## config.mk

```make
export PLATFORM = asap7
export DESIGN_NAME = audio_serializer
export DESIGN_NICKNAME = d
export VERILOG_FILES = /design/src/rtl/audio_serializer.sv
export SDC_FILE = /design/constraint.sdc
export NUM_CORES = 1
export LEC_CHECK = 0
export BUFFER_PORTS_ARGS = -buffer_cell BUFx4_ASAP7_75t_R
export CELL_PAD_IN_SITES_DETAIL_PLACEMENT = 1
export CELL_PAD_IN_SITES_GLOBAL_PLACEMENT = 2
export CORE_MARGIN = 1
export CORE_UTILIZATION = 35
export CORNER = TC
export CTS_CLUSTER_DIAMETER = 15
export CTS_CLUSTER_SIZE = 8
export DETAILED_ROUTE_END_ITERATION = 6
export PLACE_DENSITY_LB_ADDON = 0.2
export SKIP_CTS_REPAIR_TIMING = 1
export SLEW_MARGIN = 10
export SYNTH_ARGS = -nofsm -noshare
export SYNTH_HDL_FRONTEND = slang
export SYNTH_SLANG_ARGS = --single-unit
```

## constraint.sdc

```tcl
# times in ps, capacitances in fF
create_clock -name clk -period 340 [get_ports clk]
set_clock_uncertainty 10 [all_clocks]
set_input_delay 0 -clock clk [delete_from_list [all_inputs] [get_ports clk]]
set_output_delay 0 -clock clk [all_outputs]
set_load 0.5 [all_outputs]
```

## src/rtl/audio_serializer.sv

```systemverilog
// audio_serializer: FIFO-buffered I2S transmitter; bclk/lrclk/sdata are registered outputs derived from clk.
// Define AUDIO_SERIALIZER_HOLD_LAST_EN to repeat each channel's last sample instead of zero on underrun.
module audio_serializer #(
  parameter int WIDTH      = 24,
  parameter int SLOT_BITS  = 32,
  parameter int BCLK_DIV   = 4,
  parameter int FIFO_DEPTH = 4
) (
  input  logic             clk,
  input  logic             reset,
  input  logic [WIDTH-1:0] sample_in,
  input  logic             sample_ch,
  input  logic             sample_valid,
  output logic             sample_ready,
  output logic             bclk,
  output logic             lrclk,
  output logic             sdata,
  output logic             underrun
);
  localparam int DIV_W = (BCLK_DIV > 1) ? $clog2(BCLK_DIV) : 1;
  localparam int P_W   = $clog2(SLOT_BITS);
  localparam int PTR_W = $clog2(FIFO_DEPTH);
  localparam int CNT_W = $clog2(FIFO_DEPTH + 1);
  localparam logic [DIV_W-1:0] DIV_TC     = DIV_W'(BCLK_DIV - 1);
  localparam logic [P_W-1:0]   P_LAST     = P_W'(SLOT_BITS - 1);
  localparam logic [P_W-1:0]   P_DATA_END = P_W'(WIDTH);
  localparam logic [CNT_W-1:0] CNT_FULL   = CNT_W'(FIFO_DEPTH);

  logic [WIDTH:0]   mem_q [FIFO_DEPTH];
  logic [PTR_W-1:0] wr_ptr_q, wr_ptr_d, rd_ptr_q, rd_ptr_d;
  logic [CNT_W-1:0] count_q, count_d;
  logic             ready_q;
  logic [DIV_W-1:0] div_q, div_d;
  logic [P_W-1:0]   p_q, p_d;
  logic [WIDTH-1:0] shreg_q, shreg_d;
  logic             bclk_q, bclk_d, lrclk_q, lrclk_d, sdata_q, sdata_d;
  logic             underrun_q, underrun_d, slot_ch_q, slot_ch_d;
  logic             div_tc, fall, slot_start, fifo_empty, head_match, push, pop;
  logic [WIDTH:0]   head;
  logic [WIDTH-1:0] fill;
`ifdef AUDIO_SERIALIZER_HOLD_LAST_EN
  logic [WIDTH-1:0] last_l_q, last_l_d, last_r_q, last_r_d;
`endif

  always_comb begin
    div_tc     = (div_q == DIV_TC);
    fall       = div_tc && bclk_q;
    slot_start = fall && (p_q == P_LAST);
    head       = mem_q[rd_ptr_q];
    fifo_empty = (count_q == '0);
    head_match = !fifo_empty && (head[WIDTH] == slot_ch_q);
    push       = sample_valid && ready_q;
    // a mismatching head is popped and dropped just like a matching one
    pop        = slot_start && !fifo_empty;
    wr_ptr_d   = push ? wr_ptr_q + PTR_W'(1) : wr_ptr_q;
    rd_ptr_d   = pop ? rd_ptr_q + PTR_W'(1) : rd_ptr_q;
    count_d    = count_q + CNT_W'(push) - CNT_W'(pop);
    div_d      = div_tc ? '0 : div_q + DIV_W'(1);
    bclk_d     = div_tc ? !bclk_q : bclk_q;
`ifdef AUDIO_SERIALIZER_HOLD_LAST_EN
    fill       = slot_ch_q ? last_r_q : last_l_q;
    last_l_d   = last_l_q;
    last_r_d   = last_r_q;
`else
    fill       = '0;
`endif
    p_d        = p_q;
    shreg_d    = shreg_q;
    sdata_d    = sdata_q;
    lrclk_d    = lrclk_q;
    slot_ch_d  = slot_ch_q;
    underrun_d = 1'b0;
    if (fall) begin
      if (p_q == P_LAST) begin
        p_d       = '0;
        lrclk_d   = slot_ch_q;
        sdata_d   = 1'b0;
        slot_ch_d = !slot_ch_q;
        if (head_match) begin
          shreg_d = head[WIDTH-1:0];
`ifdef AUDIO_SERIALIZER_HOLD_LAST_EN
          if (slot_ch_q) last_r_d = head[WIDTH-1:0];
          else           last_l_d = head[WIDTH-1:0];
`endif
        end else begin
          shreg_d    = fill;
          underrun_d = 1'b1;
        end
      end else begin
        p_d = p_q + P_W'(1);
        if (p_d <= P_DATA_END) begin
          sdata_d = shreg_q[WIDTH-1];
          shreg_d = {shreg_q[WIDTH-2:0], 1'b0};
        end else begin
          sdata_d = 1'b0;
        end
      end
    end
  end

  always_ff @(posedge clk) begin
    if (push) mem_q[wr_ptr_q] <= {sample_ch, sample_in};
  end

  always_ff @(posedge clk) begin
    if (reset) begin
      wr_ptr_q   <= '0;
      rd_ptr_q   <= '0;
      count_q    <= '0;
      ready_q    <= 1'b1;
      div_q      <= '0;
      p_q        <= P_LAST;
      shreg_q    <= '0;
      bclk_q     <= 1'b0;
      lrclk_q    <= 1'b0;
      sdata_q    <= 1'b0;
      underrun_q <= 1'b0;
      slot_ch_q  <= 1'b0;
`ifdef AUDIO_SERIALIZER_HOLD_LAST_EN
      last_l_q   <= '0;
      last_r_q   <= '0;
`endif
    end else begin
      wr_ptr_q   <= wr_ptr_d;
      rd_ptr_q   <= rd_ptr_d;
      count_q    <= count_d;
      ready_q    <= (count_d != CNT_FULL);
      div_q      <= div_d;
      p_q        <= p_d;
      shreg_q    <= shreg_d;
      bclk_q     <= bclk_d;
      lrclk_q    <= lrclk_d;
      sdata_q    <= sdata_d;
      underrun_q <= underrun_d;
      slot_ch_q  <= slot_ch_d;
`ifdef AUDIO_SERIALIZER_HOLD_LAST_EN
      last_l_q   <= last_l_d;
      last_r_q   <= last_r_d;
`endif
    end
  end

  assign sample_ready = ready_q;
  assign bclk         = bclk_q;
  assign lrclk        = lrclk_q;
  assign sdata        = sdata_q;
  assign underrun     = underrun_q;
endmodule
```

After elaboration in Yosys (flattened, before gate mapping)
Memories as Yosys holds them, arrays and structs flattened. A register that Yosys moved wholly into a read port is not among the register bits.
Cells that the tools add are included.
- word-level logic and storage cells: 51
- bits of input ports: 28
- flip-flop bits (word level): 44
- memories: 1
- memory bits (writable): 100
- add/sub/neg operators: 6
- bitwise logic cells: 2
- equality and inequality tests: 4
- order comparisons: 1
- reduce and logical (&&, ||, !) cells: 14
- mux-type cells: 11
- memory list (memory ; depth ; bits a word ; rd ports ; clocked after memory_dff ; write ports ; line ; text):
    mem_q ; 4 ; 25 ; 1 ; 1 ; 1 ; 29 ; logic [WIDTH:0] mem_q [FIFO_DEPTH];
- operators with widths (operator ; number):
    24-bit two-way mux ; 3
    2-bit by 1-bit adder with 2-bit output, second input constant ; 3
    5-bit by 1-bit adder with 5-bit output, second input constant ; 1
    5-bit == test, second input constant ; 1
    5-bit less-or-equal comparator, second input constant ; 1
    1-bit logical AND ; 5
    1-bit two-way mux ; 5
    5-bit two-way mux ; 1
    2-bit two-way mux ; 2
    2-bit AND reduction ; 2
    3-bit by 1-bit adder with 3-bit output ; 1
    1-bit zero test ; 3
    3-bit zero test ; 1
    3-bit != test, second input constant ; 1
    3-bit OR reduction ; 1
    3-bit by 1-bit subtractor with 3-bit output ; 1
    2-bit == test, second input constant ; 1
    1-bit NOT ; 2
    2-bit nonzero test ; 1
    2-bit OR reduction ; 1
    1-bit == test ; 1

Logic depth before layout (Yosys ltp)
Gate-level depths: netlist of run 1.
- depth in word-level cells: 6
- gate-level depth with buffers: 9
- mapped depth without buffers: 9

Worst setup path after synthesis of run 1
No wires, ideal clock.
- path kind: reg-to-reg
- start point: register p_q[3]
- end point: register ready_q, in the netlist sample_ready
- path buffers: 0
- slack: -37.9 ps
- stages on the path, launching flop included: 10
- library setup time: 21.1 ps
- arrival: 346.8 ps
- period minus slack after synthesis: 377.9 ps
- cell sequence: DFFHQNx1 -> OR5x2 -> OR3x1 -> XNOR2x1 -> NOR2x1 -> FAx1 -> XNOR2x2 -> XNOR2x2 -> AND2x2 -> NAND3x1
- cells in the longest elaborated chain, start to end: 5
- RTL lines (item ; line ; text):
    from (decl) ; 34 ; logic [P_W-1:0] p_q, p_d;
    from (signal assigned) ; 129 ; p_q <= p_d;
    5-bit == test ; 48 ; slot_start = fall && (p_q == P_LAST);
    1-bit logical AND ; 48 ;
    1-bit logical AND ; 54 ; pop = slot_start && !fifo_empty;
    3-bit by 1-bit subtractor with 3-bit output ; 57 ; count_d = count_q + CNT_W'(push) - CNT_W'(pop);
    3-bit != test ; 127 ; ready_q <= (count_d != CNT_FULL);
    to (signal assigned) ; 127 ;
    to (decl) ; 32 ; logic ready_q;
No other way between the ends.
A chain may end at the register's enable or synchronous reset.

Worst setup path in the final report of run 1
Same ends and word-level chain as after synthesis.

==> reports/results.ini, run 1 <==
[outcome]
violations=negative setup slack
status=finished with violations

[synthesis]
synth_top_area_cell=DFFHQNx1
syn_avg_cell_area_um2=0.129
synth.yosys.seq_area_share_pct=44.2
synthAdderAreaFrac_pct=0.212
yosys.area_share.xor_xnor_pct=1.53
synthesis.nets=776
yosysWarningCount=1
synth_comb_area_leader=compound AO/OA/AOI/OAI gates
synth_cells=747
synth_simple_gate_area_share_pct=21.5
netlist-cell-type-count=25
synth_seq_cells=146
synth-compound-area-share_pct=24.3
yosysTopAreaCellShare_pct=44.2
synth_top_cells_by_area=DFFHQNx1 (44%), NOR2x1 (9.4%), OA211x2 (9.2%)
syn_area_um2=96.3

[place]
place_inst=873
gp_congestion=0.545
io_buffers=32
dp_slack_ps=-13.6
dpl.hpwl_um=1160

[worst_setup_path]
reg2reg_setup_slack_ps=-15
required_ps=397
r2r-start=p_q[3]
reg2reg_to=sample_ready
critPathKind=reg2reg
ff2ff_path_depth=9
worstPathArrival_ps=412
startpoint_type=flip-flop
cp_max_fo=3
cp-end-kind=flip-flop

[clock_network]
worstSkewPairLatency_ps=86
clk_path_buf_depth=2
cts_buffers=17
cts_root_buffer=BUFx4
clock_sinks=146
clk_pin_slew_ps=16
htreeDepth=4
cts_tree=done

[cells_and_area]
nets=932
antenna_cells=0
drive_gt1_share_pct=40.4
layout_common_cells=DFFHQNx1 (145), BUFx2 (131), NOR2x1 (103)
stdcell_count=1037
multi_input_area_um2=45.9
mostFrequentLayoutCell=DFFHQNx1
synthToLayoutAreaGrowth_pct=22.5
seqCellArea_um2=42.6
fill_cells=1710

[min_path]
holdPathEnd=mem_q[1][10]
min_from=sample_in[10]
holdPathStages=6
hp-class=in2reg

[drt]
wl_per_cell_um=1.93
routed_wl_um=2010
viasPerCell=6.52
drc_errors=0
first_iter_violations=145
drt_pass1_iterations=4
ant_nets=0
wl_m4_um=85
drt-m2-wl_um=866
vias=6757
wl_m3_um=1020

[power_and_ir_drop]
p_leak_nw=106
irDropWorstVdd_mv=5.28
powerDensity_nw_per_um2=17400

[flow_run]
maxCapViolations=0

[timing]
final-setup-viol-count=2
finalHoldViolCount=0
fin_crit_ps=355
fin_ws_ps=-15.5
worst_slew_pin_slew_ps=121
maxSlewHeadroom_pct=62.2
rsz0062_at_grt=yes
fin_crit_sh_pct=105
tns_ps=-17.1
finalMaxSlewViolations=0
fmax_ghz=2.81

[floorplanning]
row_count=61
die_w_um=18.6
die_h_um=18.6
die-area_um2=345
initial_utilization_pct=35.4
io_pins=33
fp.coreArea_um2=272

[global_route]
m2_usage_pct=15.9
grt_usage_pct=6.86
grt_max_degree=53
grt_pass1_vias=6240
m3_usage_pct=14.0
m4_usage_pct=1.86
grt-busiest-layer=M2
grt_pass1_wl_um=3040
grt-ovfl-total=0

## critical path, cell delays in order (launching register included)
cell and delay [ps]:
DFFHQNx1 54, OR5x2 60, OR3x1 41, XNOR2x1 29
NOR2x1 19, FAx1 23, XNOR2x2 34, XNOR2x2 36
AND2x4 19, NAND3x1 14
## through the flow
stage	util [%]	instance area [um^2]	hold slack (ps)	power, W
after floorplan	-	96.3	-1.80	0.00139
after global placement	37.5	102	25.3	0.00144
after detailed placement	37.5	102	25.5	0.00146
after CTS	39.7	108	-66.7	0.00200
after global routing	43.3	118	3.15	0.00212
final	43.3	118	5.66	0.00205
## cell usage after synthesis
cell type / instances
BUFx3: 4
FAx1: 1
NAND3x1: 1
DFFHQNx1: 146
XOR2x2: 2
OR2x2: 4
INVx1: 84
XNOR2x1: 2
AND4x1: 3
OA21x2: 27
AOI21x1: 3
OA211x2: 76
AO221x2: 23
OAI21x1: 4
OR5x2: 1
AO32x1: 1
AND2x2: 6
OR3x1: 31
AOI211x1: 1
AND3x1: 4
AO21x1: 80
NOR2x1: 103
NAND2x1: 82
XNOR2x2: 5
BUFx2: 53
## flip-flops by register name, indices dropped and copies added (netlist names), named ones only
name	count
mem_q	100
shreg_q	24
p_q	5
count_q	3
div_q	2
rd_ptr_q	2
wr_ptr_q	2
bclk	1
lrclk	1
sample_ready	1
sdata	1
slot_ch_q	1
underrun	1
## per-layer routing
metal / up-vias / part of all wire [%]
M2: 3750 / 43
M3: 176 / 51
M5: 0 / 1.5
M1: 2801 / -
M6: 0 / 0
M7: - / 0
M4: 30 / 4.2
## layout make-up
type | count | area share, %
clock buffers | 25 | 4.58
multi-input cells | 460 | 38.9
well taps | 122 | 3.02
flip-flops and latches | 146 | 36.1
inverters | 84 | 3.12
repair buffers | 194 | 13.6
clock inverters | 6 | 0.680
## power breakdown
part | internal, W | leakage, nW | switching (W)
clock | 0.000341 | 8.86 | 0.000211
combinational | 0.000337 | 64.7 | 0.000216
sequential | 0.000820 | 32.9 | 0.000128
## worst max path at each step
stage                 from            to  slack (ps)  cells after the start
floorplan           p_q[0]  sample_ready         -32                      9
global placement    p_q[4]  sample_ready          -4                      9
detailed placement  p_q[4]  sample_ready         -14                      9
CTS                 p_q[4]  sample_ready         -17                      9
global route        p_q[3]  sample_ready         -24                      9
finish              p_q[3]  sample_ready         -15                      9
## cells by family (layout without fill, tap and decap cells)
family          Yosys count  in the layout
compound gates          215            215
xor+xnor                  9              9
fa+ha+maj                 1              1
buf+inv                 141            309
flops                   146            146
simple gates            235            235
(Power assumes the default switching activity.)
==> run 2: changes to the inputs <==
==> constraint.sdc (replaced) <==
# times in ps, capacitances in fF
create_clock -name clk -period 350 [get_ports clk]
set_clock_uncertainty 10 [all_clocks]
set_input_delay 0 -clock clk [delete_from_list [all_inputs] [get_ports clk]]
set_output_delay 0 -clock clk [all_outputs]
set_load 0.5 [all_outputs]
==> reports/results.ini, run 2 (same netlist as run 1, synthesis figures left out) <==
[min_path]
holdPathEnd=mem_q[1][20]
min_from=sample_in[20]
hp-class=in2reg
holdPathStages=6

[clock_network]
worstSkewPairLatency_ps=85
clk_pin_slew_ps=17
cts_tree=done
cts_root_buffer=BUFx4
htreeDepth=4
cts_buffers=17
clock_sinks=146
clk_path_buf_depth=2

[flow_run]
maxCapViolations=0

[worst_setup_path]
r2r-start=p_q[4]
reg2reg_setup_slack_ps=-1
cp-end-kind=flip-flop
ff2ff_path_depth=9
critPathKind=reg2reg
cp_max_fo=3
path_cells=OR5x2, OR3x1, XNOR2x1, NOR2x1, FAx1, XNOR2x2, XNOR2x2, AND2x4, NAND3x1
slowest_stage=OR5x2
crit_top_cell=XNOR2x2
required_ps=411
worstPathArrival_ps=412
critical_path_buf_inv_count=0
cpPeakStageDelay_ps=61
startpoint_type=flip-flop
reg2reg_to=sample_ready
crit_family=simple AND/OR/NAND/NOR gates

[place]
dpl.hpwl_um=1130
io_buffers=32
dp_slack_ps=-0.402
place_inst=872
gp_congestion=0.533

[drt]
drt-m2-wl_um=863
viasPerCell=6.52
ant_nets=0
routed_wl_um=1990
vias=6735
wl_m3_um=1010
wl_per_cell_um=1.93
drc_errors=0
first_iter_violations=200
wl_m4_um=75
drt_pass1_iterations=4

[floorplanning]
io_pins=33
row_count=61
initial_utilization_pct=35.4
die_h_um=18.6
die-area_um2=345
die_w_um=18.6
fp.coreArea_um2=272

[cells_and_area]
top_register=mem_q
layout_common_cells=DFFHQNx1 (145), BUFx2 (132), NOR2x1 (103)
mostFrequentLayoutCell=DFFHQNx1
drive_gt1_share_pct=40.2
antenna_cells=0
synthToLayoutAreaGrowth_pct=21.4
largest_register_ffs=100
stdcell_count=1033
top_regs=mem_q x100, shreg_q x24, p_q x5
nets=927
fill_cells=1685

[global_route]
grt_pass1_wl_um=3010
m4_usage_pct=1.98
grt-ovfl-total=0
grt-busiest-layer=M2
m3_usage_pct=14.3
grt_pass1_vias=6191
grt_usage_pct=6.83
grt_max_degree=57
m2_usage_pct=15.4

[timing]
final-setup-viol-count=1
fmax_ghz=2.85
fin_crit_ps=351
maxSlewHeadroom_pct=37.5
whs_ps=6.14
finalHoldViolCount=0
finalMaxSlewViolations=0
rsz0062_at_grt=yes
fin_crit_sh_pct=100
worst_slew_pin_slew_ps=200
tns_ps=-1.12
fin_ws_ps=-1.12

[outcome]
status=finished with violations
violations=negative setup slack

[power_and_ir_drop]
irDropWorstVdd_mv=4.61
p_leak_nw=105
powerDensity_nw_per_um2=16800
p_total_w=0.00196

run 2: cell types whose count changed in the layout (fill, tap and decap cells not counted), sizes merged:
cell	before	now
CKINVDC	1	0
INV	89	93
BUF	219	212
run 2: through the flow:
| stage | util (%) | cell area, um^2 |
|---|---|---|
| 2_1_floorplan | - | 96.3 |
| 3_3_place_gp | 37.4 | 102 |
| 3_5_place_dp | 37.4 | 102 |
| 4_1_cts | 39.5 | 107 |
| 5_1_grt | 43.0 | 117 |
| 6_report | 43.0 | 117 |
run 2: area by class of cell:
class	count	area, um^2	area share, %
Multi-Input combinational cell	460	45.9	39.2
Sequential cell	146	42.6	36.4
Timing Repair Buffer	189	15.5	13.3
Clock buffer	23	4.90	4.19
Inverter	84	3.67	3.14
Tap cell	122	3.56	3.04
Clock inverter	9	0.773	0.661
run 2: worst max path at each step:
stage                   end    from  depth (start not counted)  slack, ps
6_report       sample_ready  p_q[4]                          9         -1
5_1_grt        sample_ready  p_q[1]                          9        -11
4_1_cts        sample_ready  p_q[4]                          9         -1
3_5_place_dp   sample_ready  p_q[4]                          9       -0.4
3_3_place_gp   sample_ready  p_q[4]                          9          4
2_1_floorplan  sample_ready  p_q[0]                          9        -22
run 2: worst reg2reg max path: cells and delay by family, from the launching register on:
family | cells | stage delay (ps)
flip-flops | 1 | 54
AND/OR/NAND/NOR | 5 | 154
adder cells (fa/ha/maj) | 1 | 21
XOR/XNOR | 3 | 99
run 2: metal layers:
metal / up-vias / share of wire (%)
M1: 2793 / -
M2: 3728 / 43
M3: 179 / 51
M4: 35 / 3.8
M5: 0 / 2.1
M6: 0 / 0
M7: - / 0
run 2: report_power, final:
group	switching [W]	internal, W
clock	0.000206	0.000305
sequential	0.000124	0.000797
combinational	0.000206	0.000326
